The PDK used here is ASAP7 with modified .lib files: the timing, capacitance and power values were changed, while the .lef, .gds and wire RC files are unchanged. All results below are for the modified .lib, and differ from what the original PDK gives.

### config.mk
export PLATFORM = asap7
export DESIGN_NAME = uart_rx_fifo
export DESIGN_NICKNAME = d
export VERILOG_FILES = /design/src/rtl/uart_pkg.sv /design/src/rtl/rx_sync_fifo.sv /design/src/rtl/uart_rx_fifo.sv
export SDC_FILE = /design/constraint.sdc
export NUM_CORES = 1
export LEC_CHECK = 0
export ABC_CLOCK_PERIOD_IN_PS = 400
export BC_NLDM_LIB_FILES = /design/modified/asap7sc7p5t_AO_RVT_FF_nldm_211120.lib /design/modified/asap7sc7p5t_INVBUF_RVT_FF_nldm_220122.lib /design/modified/asap7sc7p5t_OA_RVT_FF_nldm_211120.lib /design/modified/asap7sc7p5t_SIMPLE_RVT_FF_nldm_211120.lib /design/modified/asap7sc7p5t_SEQ_RVT_FF_nldm_220123.lib
export BUFFER_PORTS_ARGS = -buffer_cell BUFx2_ASAP7_75t_R
export CAP_MARGIN = 20
export CORE_ASPECT_RATIO = 0.7
export CORE_UTILIZATION = 55
export CORNER = BC
export CTS_CLUSTER_DIAMETER = 30
export DETAILED_ROUTE_END_ITERATION = 10
export PLACE_DENSITY = 0.75
export SETUP_SLACK_MARGIN = 10.0
export SLEW_MARGIN = 20
export SYNTH_ARGS = -nofsm -noshare
export SYNTH_HDL_FRONTEND = slang
export SYNTH_HIERARCHICAL = 1
export SYNTH_MINIMUM_KEEP_SIZE = 0
export SYNTH_SLANG_ARGS = --single-unit
### constraint.sdc
# times in ps, capacitances in fF
create_clock -name clk -period 400 [get_ports clk]
set_input_delay 80 -clock clk [delete_from_list [all_inputs] [get_ports clk]]
set_output_delay 80 -clock clk [all_outputs]
set_load 10 [all_outputs]
### src/rtl/uart_pkg.sv
// ---------------------------------------------------------------------------
// uart_pkg
// Shared definitions for the UART receiver:
//   - OVERSAMPLE : ticks per bit period
//   - MID_TICK   : tick index (1-based) at which the start bit is re-checked
//   - rx_state_e : receiver FSM state encoding
// Optional feature macro: UART_RX_PARITY_EN (adds ST_PARITY).
// ---------------------------------------------------------------------------
package uart_pkg;

  localparam int OVERSAMPLE = 16;
  localparam int MID_TICK   = 8;

  typedef enum logic [2:0] {
    ST_IDLE    = 3'd0,
    ST_START   = 3'd1,
    ST_DATA    = 3'd2,
`ifdef UART_RX_PARITY_EN
    ST_PARITY  = 3'd3,
`endif
    ST_STOP    = 3'd4,
    ST_WAIT_HI = 3'd5
  } rx_state_e;

endpackage

### src/rtl/rx_sync_fifo.sv
// ---------------------------------------------------------------------------
// rx_sync_fifo
// Single-clock first-word-fallthrough FIFO for received characters.
// Ports:
//   clk, rst_n  : clock, asynchronous active-low reset
//   push_i      : write request (dropped when full unless popping same cycle)
//   wdata_i     : write data
//   pop_i       : consumer ready; a pop only happens when non-empty
//   rdata_o     : registered head of FIFO (0 after reset)
//   valid_o     : FIFO non-empty
//   full_o      : FIFO holds DEPTH entries
//   level_o     : occupancy
// ---------------------------------------------------------------------------
module rx_sync_fifo
  import uart_pkg::*;
#(
  parameter int W     = 8,
  parameter int DEPTH = 8,
  parameter int CNT_W = $clog2(DEPTH + 1)
) (
  input  logic             clk,
  input  logic             rst_n,
  input  logic             push_i,
  input  logic [W-1:0]     wdata_i,
  input  logic             pop_i,
  output logic [W-1:0]     rdata_o,
  output logic             valid_o,
  output logic             full_o,
  output logic [CNT_W-1:0] level_o
);

  localparam int PTR_W = $clog2(DEPTH);

  logic [W-1:0]     mem_q [DEPTH];
  logic [PTR_W-1:0] wr_ptr_q, wr_ptr_d;
  logic [PTR_W-1:0] rd_ptr_q, rd_ptr_d;
  logic [CNT_W-1:0] level_q, level_d;
  logic [W-1:0]     rdata_q, rdata_d;
  logic             do_push, do_pop, full;

  assign full    = (level_q == CNT_W'(DEPTH));
  assign do_pop  = pop_i && (level_q != '0);
  // A full FIFO still accepts a write when a read frees a slot this cycle.
  assign do_push = push_i && (!full || do_pop);

  always_comb begin
    wr_ptr_d = wr_ptr_q + PTR_W'(do_push);
    rd_ptr_d = rd_ptr_q + PTR_W'(do_pop);
    level_d  = level_q + CNT_W'(do_push) - CNT_W'(do_pop);
    rdata_d  = rdata_q;
    if (level_d != '0) begin
      // New head is the word being written only when nothing older remains.
      if (do_push && (rd_ptr_d == wr_ptr_q)) begin
        rdata_d = wdata_i;
      end else begin
        rdata_d = mem_q[rd_ptr_d];
      end
    end
  end

  always_ff @(posedge clk) begin
    if (do_push) begin
      mem_q[wr_ptr_q] <= wdata_i;
    end
  end

  always_ff @(posedge clk or negedge rst_n) begin
    if (!rst_n) begin
      wr_ptr_q <= '0;
      rd_ptr_q <= '0;
      level_q  <= '0;
      rdata_q  <= '0;
    end else begin
      wr_ptr_q <= wr_ptr_d;
      rd_ptr_q <= rd_ptr_d;
      level_q  <= level_d;
      rdata_q  <= rdata_d;
    end
  end

  assign rdata_o = rdata_q;
  assign valid_o = (level_q != '0);
  assign full_o  = full;
  assign level_o = level_q;

endmodule

### src/rtl/uart_rx_fifo.sv
// ---------------------------------------------------------------------------
// uart_rx_fifo
// UART receiver, 16x oversampling, runtime baud divisor, integrated FWFT FIFO.
// Ports:
//   clk, rst_n  : clock, asynchronous active-low reset
//   rx          : serial input (idle high, asynchronous)
//   cfg_div     : clk cycles per 1/16 bit (0 behaves as 1), latched in IDLE
//   m_data      : head-of-FIFO character, LSB = first bit on the line
//   m_valid     : FIFO non-empty; m_ready accepts
//   level       : FIFO occupancy
//   frame_err   : pulse, stop bit sampled low
//   parity_err  : pulse, parity mismatch (0 without the parity feature)
//   overrun     : pulse, good character dropped because FIFO full
//   ovr_cnt     : saturating overrun count
//   busy        : receiver not idle
// Optional feature macro: UART_RX_PARITY_EN (adds PARITY_ODD and a parity bit).
// ---------------------------------------------------------------------------
module uart_rx_fifo
  import uart_pkg::*;
#(
  parameter int DATA_BITS  = 8,
  parameter int FIFO_DEPTH = 8,
  parameter int DIV_W      = 16,
  parameter int CNT_W      = $clog2(FIFO_DEPTH + 1)
`ifdef UART_RX_PARITY_EN
  , parameter int PARITY_ODD = 0
`endif
) (
  input  logic                 clk,
  input  logic                 rst_n,
  input  logic                 rx,
  input  logic [DIV_W-1:0]     cfg_div,
  output logic [DATA_BITS-1:0] m_data,
  output logic                 m_valid,
  input  logic                 m_ready,
  output logic [CNT_W-1:0]     level,
  output logic                 frame_err,
  output logic                 parity_err,
  output logic                 overrun,
  output logic [7:0]           ovr_cnt,
  output logic                 busy
);

  rx_state_e state_q, state_d;

  logic                 rx_s1_q, rx_s2_q, rx_sync;
  logic [DIV_W-1:0]     div_q, div_d;
  logic [DIV_W-1:0]     tcnt_q, tcnt_d;
  logic [3:0]           scnt_q, scnt_d;
  logic [3:0]           bitcnt_q, bitcnt_d;
  logic [DATA_BITS-1:0] shift_q, shift_d;
  logic                 push_q, push_d;
  logic                 frame_err_q, frame_err_d;
  logic                 overrun_q, overrun_d;
  logic [7:0]           ovr_cnt_q, ovr_cnt_d;
  logic                 tick, sample;
  logic                 fifo_full;
`ifdef UART_RX_PARITY_EN
  logic                 par_bad_q, par_bad_d;
  logic                 parity_err_q, parity_err_d;
`endif

  assign rx_sync = rx_s2_q;
  assign tick    = (tcnt_q == div_q - 1'b1);
  // Bit-period sample point: last tick of a 16-tick window.
  assign sample  = tick && (scnt_q == 4'(OVERSAMPLE - 1));

  always_comb begin
    state_d     = state_q;
    div_d       = div_q;
    tcnt_d      = tick ? '0 : tcnt_q + 1'b1;
    scnt_d      = tick ? scnt_q + 1'b1 : scnt_q;
    bitcnt_d    = bitcnt_q;
    shift_d     = shift_q;
    push_d      = 1'b0;
    frame_err_d = 1'b0;
`ifdef UART_RX_PARITY_EN
    par_bad_d    = par_bad_q;
    parity_err_d = 1'b0;
`endif
    case (state_q)
      ST_IDLE: begin
        tcnt_d   = '0;
        scnt_d   = '0;
        bitcnt_d = '0;
        div_d    = (cfg_div == '0) ? DIV_W'(1) : cfg_div;
`ifdef UART_RX_PARITY_EN
        par_bad_d = 1'b0;
`endif
        if (!rx_sync) state_d = ST_START;
      end
      ST_START: begin
        if (tick && (scnt_q == 4'(MID_TICK - 1))) begin
          scnt_d  = '0;
          state_d = rx_sync ? ST_IDLE : ST_DATA;
        end
      end
      ST_DATA: begin
        if (sample) begin
          shift_d  = {rx_sync, shift_q[DATA_BITS-1:1]};
          bitcnt_d = bitcnt_q + 1'b1;
          if (bitcnt_q == 4'(DATA_BITS - 1)) begin
`ifdef UART_RX_PARITY_EN
            state_d = ST_PARITY;
`else
            state_d = ST_STOP;
`endif
          end
        end
      end
`ifdef UART_RX_PARITY_EN
      ST_PARITY: begin
        if (sample) begin
          // Even parity: data ^ parity bit must be 0; odd parity: 1.
          par_bad_d = ((^shift_q) ^ rx_sync) != PARITY_ODD[0];
          state_d   = ST_STOP;
        end
      end
`endif
      ST_STOP: begin
        if (sample) begin
`ifdef UART_RX_PARITY_EN
          parity_err_d = par_bad_q;
`endif
          if (rx_sync) begin
`ifdef UART_RX_PARITY_EN
            push_d = !par_bad_q;
`else
            push_d = 1'b1;
`endif
            state_d = ST_IDLE;
          end else begin
            frame_err_d = 1'b1;
            state_d     = ST_WAIT_HI;
          end
        end
      end
      ST_WAIT_HI: begin
        // Hold here through a line break so it reports only one error.
        if (rx_sync) state_d = ST_IDLE;
      end
      default: state_d = ST_IDLE;
    endcase
  end

  // Overrun only when the FIFO cannot make room this cycle.
  always_comb begin
    overrun_d = push_q && fifo_full && !m_ready;
    ovr_cnt_d = ovr_cnt_q;
    if (overrun_d && (ovr_cnt_q != 8'hFF)) ovr_cnt_d = ovr_cnt_q + 8'd1;
  end

  always_ff @(posedge clk or negedge rst_n) begin
    if (!rst_n) begin
      state_q     <= ST_IDLE;
      rx_s1_q     <= 1'b1;
      rx_s2_q     <= 1'b1;
      div_q       <= DIV_W'(1);
      tcnt_q      <= '0;
      scnt_q      <= '0;
      bitcnt_q    <= '0;
      shift_q     <= '0;
      push_q      <= 1'b0;
      frame_err_q <= 1'b0;
      overrun_q   <= 1'b0;
      ovr_cnt_q   <= '0;
`ifdef UART_RX_PARITY_EN
      par_bad_q    <= 1'b0;
      parity_err_q <= 1'b0;
`endif
    end else begin
      state_q     <= state_d;
      rx_s1_q     <= rx;
      rx_s2_q     <= rx_s1_q;
      div_q       <= div_d;
      tcnt_q      <= tcnt_d;
      scnt_q      <= scnt_d;
      bitcnt_q    <= bitcnt_d;
      shift_q     <= shift_d;
      push_q      <= push_d;
      frame_err_q <= frame_err_d;
      overrun_q   <= overrun_d;
      ovr_cnt_q   <= ovr_cnt_d;
`ifdef UART_RX_PARITY_EN
      par_bad_q    <= par_bad_d;
      parity_err_q <= parity_err_d;
`endif
    end
  end

  rx_sync_fifo #(
    .W     (DATA_BITS),
    .DEPTH (FIFO_DEPTH),
    .CNT_W (CNT_W)
  ) u_fifo (
    .clk     (clk),
    .rst_n   (rst_n),
    .push_i  (push_q),
    .wdata_i (shift_q),
    .pop_i   (m_ready),
    .rdata_o (m_data),
    .valid_o (m_valid),
    .full_o  (fifo_full),
    .level_o (level)
  );

  assign frame_err = frame_err_q;
  assign overrun   = overrun_q;
  assign ovr_cnt   = ovr_cnt_q;
  assign busy      = (state_q != ST_IDLE);
`ifdef UART_RX_PARITY_EN
  assign parity_err = parity_err_q;
`else
  assign parity_err = 1'b0;
`endif

endmodule

### asap7_excerpts/config.mk
# From asap7/config.mk (excerpt)
# The design's config.mk overrides what is set with ?=.
export DONT_USE_CELLS          = *x1p*_ASAP7* *xp*_ASAP7*
export DONT_USE_CELLS          += SDF* ICG*
export MIN_ROUTING_LAYER       ?= M2
export MIN_CLK_ROUTING_LAYER   ?= M4
export MAX_ROUTING_LAYER       ?= M7
### asap7_excerpts/tech.lef
# From asap7/lef/asap7_tech_1x_201209.lef (excerpt)
LAYER M1
  TYPE ROUTING ;
  DIRECTION VERTICAL ;
  PITCH 0.036 ;
  WIDTH 0.018 ;
END M1
LAYER M2
  TYPE ROUTING ;
  DIRECTION HORIZONTAL ;
  WIDTH 0.018 ;
  PITCH 0.045 0.036 ;
END M2
LAYER M3
  TYPE ROUTING ;
  DIRECTION VERTICAL ;
  PITCH 0.036 ;
  WIDTH 0.018 ;
END M3
LAYER M4
  TYPE ROUTING ;
  DIRECTION HORIZONTAL ;
  PITCH 0.048 ;
  WIDTH 0.024 ;
END M4
LAYER M5
  TYPE ROUTING ;
  DIRECTION VERTICAL ;
  PITCH 0.048 ;
  WIDTH 0.024 ;
END M5
LAYER M6
  TYPE ROUTING ;
  DIRECTION HORIZONTAL ;
  PITCH 0.064 ;
  WIDTH 0.032 ;
END M6
LAYER M7
  TYPE ROUTING ;
  DIRECTION VERTICAL ;
  PITCH 0.064 ;
  WIDTH 0.032 ;
  TYPE ROUTING ;
  DIRECTION VERTICAL ;
END M7
# From asap7/lef/asap7sc7p5t_28_R_1x_220121a.lef (excerpt)
SITE asap7sc7p5t
  CLASS CORE ;
  SIZE 0.054 BY 0.270 ;
END asap7sc7p5t
### asap7_excerpts/setRC.tcl
# From asap7/setRC.tcl (excerpt)
# kohm/um and fF/um, for estimates until the routed wires are extracted.
set_layer_rc -layer M2 -resistance 4.62311E-02 -capacitance 1.84542E-01
set_layer_rc -layer M3 -resistance 3.63251E-02 -capacitance 1.53955E-01
set_layer_rc -layer M4 -resistance 2.03083E-02 -capacitance 1.89434E-01
set_layer_rc -layer M5 -resistance 1.93005E-02 -capacitance 1.71593E-01
set_layer_rc -layer M6 -resistance 1.18619E-02 -capacitance 1.76146E-01
set_layer_rc -layer M7 -resistance 1.25311E-02 -capacitance 1.47030E-01
set_wire_rc -signal -resistance 3.23151E-02 -capacitance 1.73323E-01
set_wire_rc -clock -resistance 5.13971E-02 -capacitance 1.44549E-01
### asap7_excerpts/modified/cells.lib
/* modified .lib: these are not the original PDK's values */
/* Excerpt of the modified library that the flow read. It holds, for a selection of cell families,
   the type with the most total area after synthesis of run 1. It also covers part of the worst
   setup path after layout of run 1. Delay tables are given for some arcs of that path, cut to the
   rows and columns near its slews and loads. Where several tables fit an arc's edges, the slowest
   sets its delay; tables that set no delay on this path are left out. The other tables are samples,
   cut to their first index points. All files have the units and conditions of the first. Everything
   else is left out. */
/* /design/modified/asap7sc7p5t_AO_RVT_FF_nldm_211120.lib (modified) */
library (asap7sc7p5t_AO_RVT_FF_nldm_211120) {
  delay_model : table_lookup;
  capacitive_load_unit (1,ff);
  leakage_power_unit : "1pW";
  time_unit : "1ps";
  voltage_unit : "1V";
  nom_voltage : 0.77;
  lu_table_template (delay_template_7x7_x1) {
    variable_1 : input_net_transition;
    variable_2 : total_output_net_capacitance;
  }
  power_lut_template (power_template_7x7_x1) {
    variable_1 : input_transition_time;
    variable_2 : total_output_net_capacitance;
  }
  cell (AO21x1_ASAP7_75t_R) {
    area : 0.08748;
    leakage_power () {
      value : 108.26;
    }
    pin (Y) {
      direction : output;
      function : "(A1 * A2) + (B)";
      internal_power () {
        related_pin : "B";
        when : "(!A1 * !A2)";
        rise_power (power_template_7x7_x1) {
          index_1 ("5, 10, 20");
          index_2 ("0.72, 1.44, 2.88");
          values ( \
            "0.135774, 0.142161, 0.1477", \
            "0.129254, 0.13451, 0.140244", \
            "0.125437, 0.130202, 0.136257" \
          );
        }
      }
    }
    pin (A1) {
      direction : input;
      capacitance : 0.545607;
    }
    pin (A2) {
      direction : input;
      capacitance : 0.558072;
    }
    pin (B) {
      direction : input;
      capacitance : 0.558327;
    }
  }
  cell (AO222x2_ASAP7_75t_R) {
    area : 0.17496;
    pin (Y) {
      direction : output;
      function : "(A1 * A2) + (B1 * B2) + (C1 * C2)";
      timing () {
        related_pin : "B1";
        timing_sense : positive_unate;
        timing_type : combinational;
        when : "(A1 * !A2 * B2 * C1 * !C2)";
        cell_fall (delay_template_7x7_x1) {
          index_1 ("10, 20, 40, 80");
          index_2 ("1.44, 2.88");
          values ( \
            "29.3754, 32.3542", \
            "31.3859, 34.3665", \
            "35.6997, 38.6794", \
            "42.6577, 45.7627" \
          );
        }
      }
    }
    pin (A1) {
      direction : input;
      capacitance : 0.538568;
    }
    pin (A2) {
      direction : input;
      capacitance : 0.50853;
    }
    pin (B1) {
      direction : input;
      capacitance : 0.535192;
    }
    pin (B2) {
      direction : input;
      capacitance : 0.49435;
    }
    pin (C1) {
      direction : input;
      capacitance : 0.574079;
    }
    pin (C2) {
      direction : input;
      capacitance : 0.536231;
    }
  }
}
/* /design/modified/asap7sc7p5t_INVBUF_RVT_FF_nldm_220122.lib (modified) */
library (asap7sc7p5t_INVBUF_RVT_FF_nldm_211120) {
  lu_table_template (delay_template_7x7_x1) {
    variable_1 : input_net_transition;
    variable_2 : total_output_net_capacitance;
  }
  cell (BUFx2_ASAP7_75t_R) {
    area : 0.0729;
    leakage_power () {
      value : 88.7182;
    }
    pin (Y) {
      direction : output;
      function : "A";
      timing () {
        related_pin : "A";
        timing_sense : positive_unate;
        timing_type : combinational;
        cell_rise (delay_template_7x7_x1) {
          index_1 ("5, 10, 20");
          index_2 ("1.44, 2.88");
          values ( \
            "15.9129, 18.7808", \
            "17.825, 20.6856", \
            "21.2135, 24.0562" \
          );
        }
      }
    }
    pin (A) {
      direction : input;
      capacitance : 0.502027;
    }
  }
  cell (INVx1_ASAP7_75t_R) {
    area : 0.04374;
    leakage_power () {
      value : 51.2074;
    }
    pin (Y) {
      direction : output;
      function : "!A";
      timing () {
        related_pin : "A";
        timing_sense : negative_unate;
        timing_type : combinational;
        cell_fall (delay_template_7x7_x1) {
          index_1 ("40, 80");
          index_2 ("0.72, 1.44, 2.88, 5.76");
          values ( \
            "11.8758, 16.5312, 23.7418, 34.6074", \
            "14.7397, 20.9867, 30.5067, 45.2462" \
          );
        }
      }
    }
    pin (A) {
      direction : input;
      capacitance : 0.533298;
    }
  }
}
/* /design/modified/asap7sc7p5t_OA_RVT_FF_nldm_211120.lib (modified) */
library (asap7sc7p5t_OA_RVT_FF_nldm_211120) {
  lu_table_template (delay_template_7x7_x1) {
    variable_1 : input_net_transition;
    variable_2 : total_output_net_capacitance;
  }
  cell (OA31x2_ASAP7_75t_R) {
    area : 0.2187;
    pin (Y) {
      direction : output;
      function : "(A1 * B1) + (A2 * B1) + (A3 * B1)";
      timing () {
        related_pin : "B1";
        timing_sense : positive_unate;
        timing_type : combinational;
        when : "(A1 * !A2 * !A3)";
        cell_fall (delay_template_7x7_x1) {
          index_1 ("20, 40, 80");
          index_2 ("2.88, 5.76");
          values ( \
            "44.1703, 51.8183", \
            "54.5818, 62.3743", \
            "69.9063, 78.2582" \
          );
        }
      }
    }
    pin (A1) {
      direction : input;
      capacitance : 0.888942;
    }
    pin (A2) {
      direction : input;
      capacitance : 0.892861;
    }
    pin (A3) {
      direction : input;
      capacitance : 1.05441;
    }
    pin (B1) {
      direction : input;
      capacitance : 0.506109;
    }
  }
  cell (OAI21x1_ASAP7_75t_R) {
    area : 0.11664;
    leakage_power () {
      value : 162.087;
    }
    pin (Y) {
      direction : output;
      function : "(!A1 * !A2) + (!B)";
    }
    pin (A1) {
      direction : input;
      capacitance : 1.12768;
    }
    pin (A2) {
      direction : input;
      capacitance : 0.981817;
    }
    pin (B) {
      direction : input;
      capacitance : 1.25479;
    }
  }
}
/* /design/modified/asap7sc7p5t_SIMPLE_RVT_FF_nldm_211120.lib (modified) */
library (asap7sc7p5t_SIMPLE_RVT_FF_nldm_250407) {
  lu_table_template (delay_template_7x7) {
    variable_1 : input_net_transition;
    variable_2 : total_output_net_capacitance;
  }
  power_lut_template (power_template_7x7) {
    variable_1 : input_transition_time;
    variable_2 : total_output_net_capacitance;
  }
  cell (AND3x1_ASAP7_75t_R) {
    area : 0.08748;
    cell_leakage_power : 88.9856;
    leakage_power () {
      value : 88.9856;
    }
    pin (Y) {
      direction : output;
      function : "(A * B * C)";
      timing () {
        related_pin : "C";
        timing_sense : positive_unate;
        timing_type : combinational;
        cell_fall (delay_template_7x7) {
          index_1 ("10, 20, 40, 80");
          index_2 ("0.72, 1.44, 2.88");
          values ( \
            "13.2337, 15.2042, 18.7776", \
            "16.1343, 18.1375, 21.7427", \
            "20.2092, 22.2848, 25.9502", \
            "25.7834, 27.9881, 31.7371" \
          );
        }
      }
    }
    pin (A) {
      direction : input;
      capacitance : 0.738254;
    }
    pin (B) {
      direction : input;
      capacitance : 0.692065;
    }
    pin (C) {
      direction : input;
      capacitance : 0.729321;
    }
  }
  cell (FAx1_ASAP7_75t_R) {
    area : 0.20412;
    cell_leakage_power : 155.61;
    leakage_power () {
      value : 155.61;
    }
    pin (CON) {
      direction : output;
      function : "(!A * !B) + (!A * !CI) + (!B * !CI)";
      timing () {
        related_pin : "B";
        timing_sense : negative_unate;
        timing_type : combinational;
        when : "(!A * CI)";
        cell_rise (delay_template_7x7) {
          index_1 ("5, 10, 20");
          index_2 ("0.72, 1.44");
          values ( \
            "21.7151, 27.2864", \
            "23.6565, 29.3006", \
            "27.9341, 33.5772" \
          );
        }
      }
    }
    pin (SN) {
      direction : output;
      function : "(A * B * !CI) + (A * !B * CI) + (!A * B * CI) + (!A * !B * !CI)";
    }
    pin (A) {
      direction : input;
      capacitance : 1.83895;
    }
    pin (B) {
      direction : input;
      capacitance : 2.01778;
    }
    pin (CI) {
      direction : input;
      capacitance : 1.48616;
    }
  }
  cell (NAND2x1_ASAP7_75t_R) {
    area : 0.08748;
    cell_leakage_power : 158.459;
    leakage_power () {
      value : 158.459;
    }
    pin (Y) {
      direction : output;
      function : "(!A) + (!B)";
      timing () {
        related_pin : "A";
        timing_sense : negative_unate;
        timing_type : combinational;
        cell_rise (delay_template_7x7) {
          index_1 ("5, 10, 20");
          index_2 ("0.72, 1.44, 2.88");
          values ( \
            "10.9345, 13.7577, 19.2455", \
            "13.2455, 16.0856, 21.6108", \
            "17.335, 20.7142, 26.4572" \
          );
        }
      }
    }
    pin (A) {
      direction : input;
      capacitance : 0.971082;
    }
    pin (B) {
      direction : input;
      capacitance : 0.972495;
    }
  }
  cell (NOR2x1_ASAP7_75t_R) {
    area : 0.08748;
    cell_leakage_power : 68.3506;
    leakage_power () {
      value : 68.3506;
    }
    pin (Y) {
      direction : output;
      function : "(!A * !B)";
      timing () {
        related_pin : "A";
        timing_sense : negative_unate;
        timing_type : combinational;
        cell_rise (delay_template_7x7) {
          index_1 ("5, 10");
          index_2 ("0.72, 1.44");
          values ( \
            "7.2763, 9.30214", \
            "8.58328, 10.6738" \
          );
        }
      }
      internal_power () {
        related_pin : "B";
        rise_power (power_template_7x7) {
          index_1 ("5, 10");
          index_2 ("0.72, 1.44");
          values ( \
            "0.693505, 0.709532", \
            "0.675686, 0.688977" \
          );
        }
      }
    }
    pin (A) {
      direction : input;
      capacitance : 1.19838;
    }
    pin (B) {
      direction : input;
      capacitance : 1.21461;
    }
  }
  cell (OR3x1_ASAP7_75t_R) {
    area : 0.08748;
    cell_leakage_power : 126.684;
    leakage_power () {
      value : 126.684;
    }
    pin (Y) {
      direction : output;
      function : "(A) + (B) + (C)";
    }
    pin (A) {
      direction : input;
      capacitance : 0.725601;
    }
    pin (B) {
      direction : input;
      capacitance : 0.680638;
    }
    pin (C) {
      direction : input;
      capacitance : 0.717357;
    }
  }
  cell (OR4x1_ASAP7_75t_R) {
    area : 0.10206;
    pin (Y) {
      direction : output;
      function : "(A) + (B) + (C) + (D)";
      timing () {
        related_pin : "C";
        timing_sense : positive_unate;
        timing_type : combinational;
        cell_fall (delay_template_7x7) {
          index_1 ("10, 20");
          index_2 ("0.72, 1.44, 2.88");
          values ( \
            "38.0795, 42.297, 49.2203", \
            "40.677, 44.8892, 51.8129" \
          );
        }
      }
    }
    pin (A) {
      direction : input;
      capacitance : 0.729192;
    }
    pin (B) {
      direction : input;
      capacitance : 0.681146;
    }
    pin (C) {
      direction : input;
      capacitance : 0.679691;
    }
    pin (D) {
      direction : input;
      capacitance : 0.699792;
    }
  }
  cell (TIEHIx1_ASAP7_75t_R) {
    area : 0.04374;
    cell_leakage_power : 1.85077;
    leakage_power () {
      value : 1.85077;
    }
    pin (H) {
      direction : output;
      function : "1";
    }
  }
  cell (XNOR2x2_ASAP7_75t_R) {
    area : 0.16038;
    cell_leakage_power : 313.361;
    leakage_power () {
      value : 313.361;
    }
    pin (Y) {
      direction : output;
      function : "(A * B) + (!A * !B)";
      timing () {
        related_pin : "A";
        timing_sense : non_unate;
        timing_type : combinational;
        cell_rise (delay_template_7x7) {
          index_1 ("20, 40, 80");
          index_2 ("1.44, 2.88");
          values ( \
            "26.0651, 28.5393", \
            "29.2372, 31.711", \
            "33.8005, 36.2802" \
          );
        }
      }
    }
    pin (A) {
      direction : input;
      capacitance : 1.10388;
    }
    pin (B) {
      direction : input;
      capacitance : 1.03463;
    }
  }
}
/* /design/modified/asap7sc7p5t_SEQ_RVT_FF_nldm_220123.lib (modified) */
library (asap7sc7p5t_SEQ_RVT_FF_nldm_220123) {
  lu_table_template (delay_template_7x7) {
    variable_1 : input_net_transition;
    variable_2 : total_output_net_capacitance;
  }
  power_lut_template (passive_power_template_7x1) {
    variable_1 : input_transition_time;
  }
  cell (DFFASRHQNx1_ASAP7_75t_R) {
    area : 0.37908;
    leakage_power () {
      value : 312.7;
    }
    pin (QN) {
      direction : output;
      function : "IQN";
      timing () {
        related_pin : "CLK";
        timing_sense : non_unate;
        timing_type : rising_edge;
        cell_rise (delay_template_7x7) {
          index_1 ("5, 10, 20");
          index_2 ("5.76, 11.52");
          values ( \
            "49.8252, 64.4773", \
            "51.1834, 65.8684", \
            "53.5959, 68.2754" \
          );
        }
      }
    }
    pin (CLK) {
      direction : input;
      capacitance : 0.392459;
      internal_power () {
        when : "(!D * !RESETN * !SETN * !QN)";
        rise_power (passive_power_template_7x1) {
          index_1 ("5, 10, 20");
          values ( \
            "0.38133, 0.375812, 0.370468" \
          );
        }
      }
    }
    pin (D) {
      direction : input;
      capacitance : 0.486275;
    }
    pin (RESETN) {
      direction : input;
      capacitance : 0.626269;
    }
    pin (SETN) {
      direction : input;
      capacitance : 0.908279;
    }
    ff (IQN,IQNN) {
      clear : "!SETN";
      clocked_on : "CLK";
      next_state : "!D";
      preset : "!RESETN";
    }
  }
}
(results with the modified .lib)
=== Use of the excerpt's cells after synthesis of run 1 ===
{| class="wikitable"
|+ Cells by type
! library cell !! count !! total area (µm²)
|-
| DFFASRHQNx1 || 82 || 31.085
|-
| AO21x1 || 99 || 8.661
|-
| NOR2x1 || 65 || 5.686
|-
| XNOR2x2 || 30 || 4.811
|-
| INVx1 || 103 || 4.505
|-
| AND3x1 || 48 || 4.199
|-
| BUFx2 || 56 || 4.082
|-
| OAI21x1 || 35 || 4.082
|-
| OR3x1 || 38 || 3.324
|-
| NAND2x1 || 29 || 2.537
|-
| OR4x1 || 16 || 1.633
|-
| AO222x2 || 8 || 1.400
|-
| OA31x2 || 3 || 0.656
|-
| FAx1 || 1 || 0.204
|-
| TIEHIx1 || 2 || 0.087
|-
| other types (27) || 247 || 40.299
|-
| all cells || 862 || 117.252
|}

=== Slew, load and delay along the final worst setup path of run 1 ===
Loads are pin plus wire capacitance. Wire resistance can move a delay away from a plain table lookup.

* Path type: reg-to-reg
* Clock arrival at the launching flip-flop: 74.6 ps

{| class="wikitable"
|+ Arc by arc
! library cell !! arc !! edge in and out !! input wire delay (ps) !! slew at the input (ps) !! load (fF) !! arc delay (ps)
|-
| DFFASRHQNx1 || CLK to QN || rise to rise || 0.0 || 14.1 || 9.30 || 60.7
|-
| AND4x1 || B to Y || rise to rise || 0.8 || 59.2 || 6.86 || 47.9
|-
| INVx1 || A to Y || rise to fall || 0.8 || 49.1 || 2.16 || 21.3
|-
| AND3x1 || C to Y || fall to fall || 0.2 || 27.8 || 2.16 || 21.5
|-
| FAx1 || B to CON || fall to rise || 0.1 || 13.8 || 1.16 || 28.7
|-
| XNOR2x2 || A to Y || rise to rise || 0.1 || 47.9 || 1.15 || 29.6
|-
| XNOR2x2 || B to Y || rise to fall || 0.1 || 9.4 || 2.06 || 29.1
|-
| OR4x1 || C to Y || fall to fall || 0.1 || 11.9 || 1.55 || 43.3
|-
| OA31x2 || B1 to Y || fall to fall || 0.1 || 22.5 || 5.55 || 52.3
|-
| AO222x2 || B1 to Y || fall to fall || 0.4 || 33.5 || 0.78 || 32.9
|}

* Arrival: 444.7 ps
* Data required time: 469.4 ps
* Path slack: 24.8 ps

(results with the modified .lib)
==> metrics, run 1 <==
Pwr Density=between 15,000 and 20,000 nW/um^2; number of synthesized register bits=146; # rows=44; Max rail drop VDD=about 6000 uV; Setup WS pre-CTS=17.1 ps; total CTS buffers=17; predominant post-synthesis flop cell=DFFASRHQNx1; vias in the first global route=around 7,000; fillers=roughly 1,100; Slew Viols, Final=0; ANT cells=0; Clk Latency, worst-skew pair=roughly 76 ps; Vert. Die Dim=between 10 and 15 um; # IOs=45; full die area=277 sq um; most frequent cell after synthesis=INVx1; Slew @ Worst Pin=~130 ps; Final min period=375 ps; nets=between 900 and 1,000; Non-Filler Instances=about 1,100; post-synthesis cell count=roughly 860; Slew headroom=60.1%; Detailed Route Iter0 Violations=around 310; Crit Path Category=flip-flop to flip-flop; period utilization=between 90% and 100%; leak pwr=around 120 nW; Worst Path Arrival=about 440 ps; end-of-flow core utilization=between 60% and 70%; crit path capture type=flip-flop; TritonCTS clock tree=done; Fmax achieved=~2700 MHz; area delta synth->final=9.90%; Req. time, crit path=~470 ps; Final Hold Viols=0; # hold bufs at CTS=0; routed wl M3=913 um; H-Tree Depth=4; Mapped Area=roughly 120 sq um; share of cells above drive strength 1=a little under a quarter; Routed Antenna Nets=0; status=finished clean; Core Box Area=slightly above 200 sq um; Total GRT Usage=around a tenth; register area share after synthesis=42.4%; RSZ-0062 raised after global routing=false; clk sinks=around 150; Synth async-reset ratio=56.2%; worst clock skew=roughly 4.2 ps; Max-cap violations=0; Clock Path Buffers=2; Netlist cell types=42; Syn Area/Cell=0.136 sq um; WL M2=between 1 and 1.5 mm; TNS Setup=0 ps; Yosys warning total=33; postcts setup bufs=0; Reg clk slew, reported paths=between 10 and 15 ps; worst setup margin=about 25 ps; Hold Crit Class=input port to flip-flop; DR pass1 iterations=4; largest net degree at the start of global routing=47; Yosys top cell area share=between 20% and 30%; Buffers on Ports=43; global-route wire length before repair=3.63 mm; CP Launch Type=flip-flop; Finish-stage setup viols=0; root buf cell=BUFx4; crit path max fanout=8; Routability Congestion=0.573; Post-DP HPWL=between 1.5 and 2 mm; top cells by count, synth=INVx1, AO21x1, DFFASRHQNx1; Synth area leaders=DFFASRHQNx1, DFFHQNx1, AO21x1; post-CTS sizing=0; grt total ovfl=0; vias per cell=about 7.6; dpl cells=slightly above 1,000; Initial Util=56.8%; M4 wire length=roughly 300 um; drt drc=0; Yosys top cell by area=DFFASRHQNx1; Total Power=0.00230 W; WL per Instance=roughly 2.1 um; DR vias=8,027; total wire length=2.27 mm; Die Wd=approximately 20 um
-- critical path, stage by stage (launching register included) --
cell,delay [ps]
DFFASRHQNx1,61
AND4x1,48
INVx1,21
AND3x1,21
FAx1,29
XNOR2x2,30
XNOR2x2,29
OR4x1,43
OA31x2,52
AO222x2,33
-- registers in the layout, indices dropped and copies added (netlist names), 3 cells and up --
name	cells
bitcnt_q	4
div_q	16
ovr_cnt	8
scnt_q	4
shift_q	8
state_q	3
tcnt_q	16
u_fifo/level_o	4
u_fifo/mem_q	64
u_fifo/rd_ptr_q	3
u_fifo/rdata_o	8
u_fifo/wr_ptr_q	3
-- layout make-up --
cell class / count / area (sq um) / area share (%)
multi-input cells: 539 / 57.2 / 44.4
flip-flops and latches: 146 / 49.7 / 38.6
repair buffers: 63 / 5.12 / 3.97
inverters: 105 / 4.62 / 3.59
clock buffers: 19 / 4.01 / 3.11
tie cells: 83 / 3.63 / 2.82
well taps: 88 / 2.57 / 1.99
clock inverters: 13 / 2.01 / 1.56
-- routing by layer --
metal / vias to the layer above / track usage [%] / share of wire (%)
M4: 37 / 3.48 / 13
M6: 0 / 0 / 0
M1: 3030 / - / -
M5: 0 / 2.32 / 1.4
M2: 4393 / 29.4 / 45
M3: 567 / 16.3 / 40
M7: - / 0 / 0
-- where the power goes --
part | leakage [nW] | internal [W] | switching (W) | total (W)
Sequential | 29.5 | 0.000601 | 0.0000428 | 0.000644
Combinational | 81.7 | 0.000460 | 0.000368 | 0.000829
Clock | 5.69 | 0.000606 | 0.000218 | 0.000824
Total | 117 | 0.00167 | 0.000629 | 0.00230
-- logic make-up (layout without fill, tap and decap cells) --
logic type | Yosys count | count (layout) | share of synthesized area, %
buffers and inverters | 174 | 200 | 8.72
AND/OR/NAND/NOR | 282 | 282 | 22.7
flip-flops | 146 | 146 | 42.4
other | 3 | 83 | 0.112
adder cells (fa/ha/maj) | 1 | 1 | 0.174
AO/OA/AOI/OAI | 214 | 214 | 20.2
XOR/XNOR | 42 | 42 | 5.74
-- cell usage in the layout, fill, tap and decap left out, drive strengths merged --
cell,n
OA31,3
XOR2,12
BUF,82
NAND3,5
OR5,6
TIEHI,82
OA22,1
XNOR2,30
CKINVDC,3
NAND2,29
AO21,99
OR3,40
AO222,8
NOR2,65
OA211,22
AND2,14
OR4,16
TIELO,1
OR2,15
AO31,3
AND3,48
AND4,38
AO22,2
NOR3,4
AOI211,6
AOI22,2
OAI21,35
DFFASRHQN,82
INV,115
AO211,2
DFFHQN,64
FA,1
OAI22,1
AOI21,11
AND5,2
OA21,19
-- metrics by stage --
stage | hold slack, ps | instance area [sq um]
2_1_floorplan | 28.4 | 121
3_3_place_gp | 32.4 | 123
3_5_place_dp | 32.2 | 123
4_1_cts | 3.14 | 129
5_1_grt | 0.753 | 129
6_report | 6.10 | 129
-- final timing paths --
kind,startpoint,end,slack (ps),depth (start not counted)
worst max-delay path,u_fifo/level_o[0],u_fifo/rdata_o[7],25,9
worst min-delay path,rx,rx_s1_q,6,1
worst max register to register,u_fifo/level_o[0],u_fifo/rdata_o[7],25,9
worst min register to register,rx_s1_q,rx_s2_q,30,1
max in group asynchronous,rst_n,u_fifo/rdata_o[0],275,2
min in group asynchronous,rst_n,div_q[15],29,1
Note: power is estimated with default switching activity, not from simulation.
==> run 2, diff against run 1 <==
--- a/config.mk
+++ b/config.mk
@@ -14,11 +14,9 @@
 export CORNER = BC
 export CTS_CLUSTER_DIAMETER = 30
 export DETAILED_ROUTE_END_ITERATION = 10
-export PLACE_DENSITY = 0.75
+export PLACE_DENSITY_LB_ADDON = 0.12
 export SETUP_SLACK_MARGIN = 10.0
 export SLEW_MARGIN = 20
 export SYNTH_ARGS = -nofsm -noshare
 export SYNTH_HDL_FRONTEND = slang
-export SYNTH_HIERARCHICAL = 1
-export SYNTH_MINIMUM_KEEP_SIZE = 0
 export SYNTH_SLANG_ARGS = --single-unit
(results with the modified .lib)
==> metrics, run 2 <==
clk sinks=146 (unchanged); WL per Instance=2.04 um (was 2.15 um); worst clock skew=4.73 ps (was 4.24 ps); # IOs=45 (unchanged); Clock Path Buffers=2 (unchanged); Req. time, crit path=468 ps (was 469 ps); post-synthesis cell count=807 (was 862); vias in the first global route=6,885 (was 6,945); Synth async-reset ratio=56.2% (unchanged); Top reg by flops=u_fifo.mem_q (was u_fifo/mem_q); Core Box Area=196 sq um (was 207 sq um); Crit. Startpoint=div_q[7] (was u_fifo/level_o[0]); Yosys top cell area share=28.0% (was 26.5%); Vert. Die Dim=13.9 um (was 14.2 um); RR Endpoint=shift_q[0] (was u_fifo/rdata_o[7]); global-route wire length before repair=3.39 mm (was 3.63 mm); total wire length=2.14 mm (was 2.27 mm); Detailed Route Iter0 Violations=235 (was 312); Die Wd=19.0 um (was 19.5 um); Fmax achieved=2630 MHz (was 2670 MHz); Initial Util=56.6% (was 56.8%); Reg2Reg Launch Point=div_q[7] (was u_fifo/level_o[0]); grt total ovfl=0 (unchanged); min-delay src=rx (unchanged); Yosys warning total=1 (was 33); Final min period=381 ps (was 375 ps); root buf cell=BUFx4 (unchanged); DR vias=7,723 (was 8,027); Synth area leaders=DFFASRHQNx1, DFFHQNx1, OA21x2 (was DFFASRHQNx1, DFFHQNx1, AO21x1); Buffers on Ports=43 (unchanged); Total Power=0.00237 W (was 0.00230 W); largest net degree at the start of global routing=36 (was 47); largest registers=u_fifo.mem_q: 64 flops, div_q: 16 flops, tcnt_q: 16 flops (was u_fifo/mem_q: 64 flops, div_q: 16 flops, tcnt_q: 16 flops); DR pass1 iterations=4 (unchanged); R2R depth=8 (was 9); Yosys top cell by area=DFFASRHQNx1 (unchanged); Post-DP HPWL=1.56 mm (was 1.63 mm); register area share after synthesis=44.8% (was 42.4%); Clk Latency, worst-skew pair=76 ps (about the same); share of cells above drive strength 1=32.3% (was 23.7%); total CTS buffers=17 (unchanged); Final Hold Viols=0 (unchanged); post-CTS sizing=0 (unchanged); Finish-stage setup viols=0 (unchanged); TritonCTS clock tree=done (unchanged); Critical Path Sink=shift_q[0] (was u_fifo/rdata_o[7]); Slew headroom=55.6% (was 60.1%); area delta synth->final=13.5% (was 9.90%); RSZ-0062 raised after global routing=false (unchanged); most frequent cells in the layout=INVx1, NAND2x1, OA21x2 (was INVx1, AO21x1, DFFASRHQNx1, TIEHIx1, NOR2x1); crit path capture type=flip-flop (unchanged); vias per cell=7.38 (was 7.60); TNS Setup=0 ps (unchanged); setup slack, reg-to-reg=19 ps (was 25 ps); # rows=43 (was 44); predominant post-synthesis flop cell=DFFASRHQNx1 (unchanged); Routed Antenna Nets=0 (unchanged); Total GRT Usage=9.93% (was 10.4%); max reg flops=64 (unchanged); Hold Crit Class=input port to flip-flop (unchanged); Slew @ Worst Pin=142 ps (was 128 ps); Netlist cell types=41 (was 42); Pwr Density=18,800 nW/um^2 (was 17,800 nW/um^2); crit path max fanout=8 (unchanged); CP Launch Type=flip-flop (unchanged); H-Tree Depth=4 (unchanged); drt drc=0 (unchanged); Mapped Area=111 sq um (was 117 sq um); leak pwr=125 nW (was 117 nW); number of synthesized register bits=146 (unchanged); Routability Congestion=0.566 (was 0.573); Max rail drop VDD=7060 uV (was 6090 uV); Syn Area/Cell=0.138 sq um (was 0.136 sq um); nets=968 (was 976); Crit Path Category=flip-flop to flip-flop (unchanged); full die area=264 sq um (was 277 sq um); # hold bufs at CTS=0 (unchanged); Reg clk slew, reported paths=16 ps (was 14 ps); period utilization=95.2% (was 93.8%); top cells by count, synth=INVx1, NAND2x1, OA21x2 (was INVx1, AO21x1, DFFASRHQNx1); Worst Path Arrival=449 ps (was 445 ps); most frequent cell after synthesis=INVx1 (unchanged); status=finished clean (unchanged); Max-cap violations=0 (unchanged); Slew Viols, Final=0 (unchanged); ANT cells=0 (unchanged)
-- run 2: cells by family after synthesis --
family / synth area share, %
fa+ha+maj: 0.184
simple gates: 25.5
flops: 44.8
compound gates: 16.7
other cells: 0.0788
buf+inv: 6.69
xor+xnor: 6.07
-- run 2: worst min-delay path by stage --
stage	slack (ps)	cells past startpoint	to
floorplan	28	1	rx_s2_q
finish	5	1	rx_s1_q
global placement	29	1	rx_s2_q
CTS	4	1	rx_s1_q
global route	1	1	rx_s1_q
detailed placement	30	1	rx_s2_q
-- run 2: repair_timing --
action | in CTS | in global routing
endpoints found under the hold margin | 0 | 0
setup buffers | 0 | 11
endpoints found under the setup margin | 0 | 11
-- run 2: area by class of cell --
type	count	area, sq um
fill	983	70.3
multi-input combinational	523	53.8
sequential	146	49.7
timing repair buffer	85	6.87
clock buffer	23	4.39
inverter	91	4.01
tie	83	3.63
tap	86	2.51
clock inverter	9	1.05
-- run 2: worst max-delay path, stage by stage, from the launching register on --
cell	delay [ps]
DFFASRHQNx1	51
AND4x1	45
AND4x1	27
XNOR2x2	28
OR4x1	44
OR4x2	53
OR4x2	64
OR2x2	35
OA21x2	22
-- run 2: metrics by stage --
| stage | std cells | area [sq um] | util (%) | setup WS (ps) | hold WS, ps |
|---|---|---|---|---|---|
| after global placement | 1003 | 120 | 60.9 | 8.76 | 29.4 |
| final | 1046 | 126 | 64.2 | 19.1 | 5.12 |
| after CTS | 1035 | 125 | 63.7 | 16.1 | 3.93 |
| after global routing | 1046 | 126 | 64.2 | 10.2 | 1.16 |
| after detailed placement | 1003 | 120 | 60.9 | 3.62 | 29.6 |
| after floorplan | 888 | 115 | - | 10.3 | 28.4 |
-- run 2: power breakdown --
group	switching, W	leakage [nW]	internal (W)
combinational	0.000391	87.6	0.000511
sequential	0.0000396	32.0	0.000596
clock	0.000196	5.24	0.000634
total	0.000626	125	0.00174
-- run 2: routing by layer --
| metal | track usage (%) | wire [um] | share of wire [%] |
|---|---|---|---|
| M7 | 0 | 0 | 0 |
| M6 | 0 | 0 | 0 |
| M5 | 2.29 | 39 | 1.8 |
| M4 | 2.58 | 215 | 10 |
| M3 | 18.0 | 965 | 45 |
| M2 | 26.1 | 916 | 43 |
==> run 3, diff against run 2 <==
--- a/config.mk
+++ b/config.mk
@@ -5,6 +5,7 @@
 export SDC_FILE = /design/constraint.sdc
 export NUM_CORES = 1
 export LEC_CHECK = 0
+export ABC_AREA = 1
 export ABC_CLOCK_PERIOD_IN_PS = 400
 export BC_NLDM_LIB_FILES = /design/modified/asap7sc7p5t_AO_RVT_FF_nldm_211120.lib /design/modified/asap7sc7p5t_INVBUF_RVT_FF_nldm_220122.lib /design/modified/asap7sc7p5t_OA_RVT_FF_nldm_211120.lib /design/modified/asap7sc7p5t_SIMPLE_RVT_FF_nldm_211120.lib /design/modified/asap7sc7p5t_SEQ_RVT_FF_nldm_220123.lib
 export BUFFER_PORTS_ARGS = -buffer_cell BUFx2_ASAP7_75t_R
(results with the modified .lib)
==> metrics, run 3 <==
Worst Path Arrival=428 ps (was 449 ps); Mapped Area=126 sq um (was 111 sq um); Total Power=0.00249 W (was 0.00237 W); crit path max fanout=12 (was 8); CP Launch Type=flip-flop (unchanged); Pwr Density=18,100 nW/um^2 (was 18,800 nW/um^2); WL M2=1.13 mm (was 916 um); Initial Util=56.3% (was 56.6%); vias in the first global route=7,191 (was 6,885); register area share after synthesis=39.4% (was 44.8%); RSZ-0062 raised after global routing=false (unchanged); most frequent cells in the layout=AO21x1, INVx1, NOR2x1 (was INVx1, NAND2x1, OA21x2); area delta synth->final=8.89% (was 13.5%); Fmax achieved=2780 MHz (was 2630 MHz); most common cell after layout, fill and taps aside=AO21x1; Detailed Route Iter0 Violations=162 (was 235); # IOs=45 (unchanged); crit path capture type=flip-flop (unchanged); Synth async-reset ratio=56.2% (unchanged); CP max-delay cell=DFFASRHQNx1 (was OR4x2); top cells by count, synth=AO21x1, INVx1, NOR2x1 (was INVx1, NAND2x1, OA21x2); nets=1,051 (was 968); placed inst area=132 sq um (was 120 sq um); routed wl M3=901 um (was 965 um); full die area=295 sq um (was 264 sq um); WL per Instance=2.05 um (was 2.04 um); status=finished clean (unchanged); Die Wd=20.1 um (was 19.0 um); vias per cell=7.12 (was 7.38); Syn Area/Cell=0.136 sq um (was 0.138 sq um); Core Box Area=224 sq um (was 196 sq um); Top reg by flops=u_fifo.mem_q (unchanged); M4 wire length=273 um (was 215 um); Slew Viols, Final=0 (unchanged); Final min period=359 ps (was 381 ps); largest registers=u_fifo.mem_q: 64 flops, div_q: 16 flops, tcnt_q: 16 flops (unchanged); Req. time, crit path=469 ps (was 468 ps); # rows=46 (was 43); period utilization=89.8% (was 95.2%); Clk Latency, worst-skew pair=76 ps (about the same); Netlist cell types=41 (unchanged); Routed Antenna Nets=0 (unchanged); largest net degree at the start of global routing=49 (was 36); Final Hold Viols=0 (unchanged); Post-DP HPWL=1.69 mm (was 1.56 mm); TNS Setup=0 ps (unchanged); worst clock skew=5.08 ps (was 4.73 ps); Slew headroom=57.9% (was 55.6%); share of cells above drive strength 1=21.0% (was 32.3%); # hold bufs at CTS=0 (unchanged); number of synthesized register bits=146 (unchanged); postcts setup bufs=0 (unchanged); Yosys warning total=1 (unchanged); global-route wire length before repair=3.71 mm (was 3.39 mm); total wire length=2.33 mm (was 2.14 mm); drt drc=0 (unchanged); grt total ovfl=0 (unchanged); Max-cap violations=0 (unchanged); Routability Congestion=0.562 (was 0.566); Yosys top cell area share=24.6% (was 28.0%); finished layout cell area=137 sq um (was 126 sq um); Synth area leaders=DFFASRHQNx1, DFFHQNx1, AOI21x1 (was DFFASRHQNx1, DFFHQNx1, OA21x2); predominant post-synthesis flop cell=DFFASRHQNx1 (unchanged); DR pass1 iterations=3 (was 4); root buf cell=BUFx4 (unchanged); Slew @ Worst Pin=135 ps (was 142 ps); post-CTS sizing=0 (unchanged); max reg flops=64 (unchanged); Finish-stage setup viols=0 (unchanged); Reg clk slew, reported paths=15 ps (was 16 ps); clk sinks=146 (unchanged); total CTS buffers=17 (unchanged); Vert. Die Dim=14.7 um (was 13.9 um); Buffers on Ports=43 (unchanged); leak pwr=117 nW (was 125 nW); CP cell instances=NAND2x1, NOR2x2, AND2x4, NAND2x1, AOI21x1, AOI21x1, NAND2x1, NOR2x1, AND3x1, NOR2x2, INVx3, AO21x1, AOI21x1 (was AND4x1, AND4x1, XNOR2x2, OR4x1, OR4x2, OR4x2, OR2x2, OA21x2); DR vias=8,082 (was 7,723); most frequent cell after synthesis=AO21x1 (was INVx1); Hold Crit Class=input port to flip-flop (unchanged); Max rail drop VDD=6150 uV (was 7060 uV); end-of-flow core utilization=61.3% (was 64.2%); H-Tree Depth=4 (unchanged); Yosys top cell by area=DFFASRHQNx1 (unchanged); ANT cells=0 (unchanged); Total GRT Usage=10.0% (was 9.93%); slowest stage delay, CP=67 ps (was 64 ps); post-synthesis cell count=929 (was 807); Crit Path Category=flip-flop to flip-flop (unchanged); TritonCTS clock tree=done (unchanged); Clock Path Buffers=2 (unchanged)
run 3: layout make-up:
cell class                      instances  area [sq um]
Clock inverter                         11          1.28
Timing Repair Buffer                   52          3.98
Fill cell                            1214          86.6
Clock buffer                           21          4.42
Tap cell                               92          2.68
Multi-Input combinational cell        608          66.2
Sequential cell                       146          49.7
Inverter                              122          5.42
Tie cell                               83          3.63
run 3: path summary, 6_finish.rpt:
path	startpoint	endpoint	slack, ps	depth (start not counted)
setup / recovery	div_q[4]	tcnt_q[13]	41	13
hold / removal	rx	rx_s1_q	6	1
min in group asynchronous	rst_n	div_q[5]	29	1
max in group asynchronous	rst_n	u_fifo.level_o[0]	276	2
hold reg to reg	rx_s1_q	rx_s2_q	27	1
setup reg to reg	div_q[4]	tcnt_q[13]	41	13
run 3: kinds of logic (layout without fill, tap and decap cells):
logic type | Yosys count | after routing | share of synthesized area (%)
buffers and inverters | 173 | 206 | 8.02
xor gates and xnor gates | 45 | 45 | 5.74
DFF | 146 | 146 | 39.4
AOI/OAI and AO/OA | 256 | 256 | 22.3
other | 2 | 83 | 0.0693
and+or+nand+nor | 306 | 306 | 24.2
adders and majority gates | 1 | 1 | 0.162
run 3: critical path: cells and delay by family (launching register included):
kind	cells	cell delay, ps
AND/OR/NAND/NOR	8	198
flip-flops	1	67
AO/OA/AOI/OAI	4	49
buffers and inverters	1	26
run 3: routing by layer:
metal	GRT usage [%]	up-vias	share of wire, %
M1	-	3137	-
M2	28.7	4476	48
M3	15.7	430	39
M4	3.13	39	12
M5	1.88	0	1.3
M6	0	0	0
M7	0	-	0
run 3: metrics by stage:
step	setup WS (ps)	hold WS [ps]	std cells
finish	40.8	6.28	1135
global route	29.6	2.15	1135
CTS	45.3	2.39	1135
detailed placement	50.9	29.1	1103
global placement	57.2	28.7	1103
floorplan	96.4	28.4	1010
run 3: power breakdown:
group	switching (W)	total, W	internal (W)
Sequential	0.0000331	0.000630	0.000597
Clock	0.000208	0.000860	0.000652
Combinational	0.000477	0.000996	0.000519
Total	0.000719	0.00249	0.00177
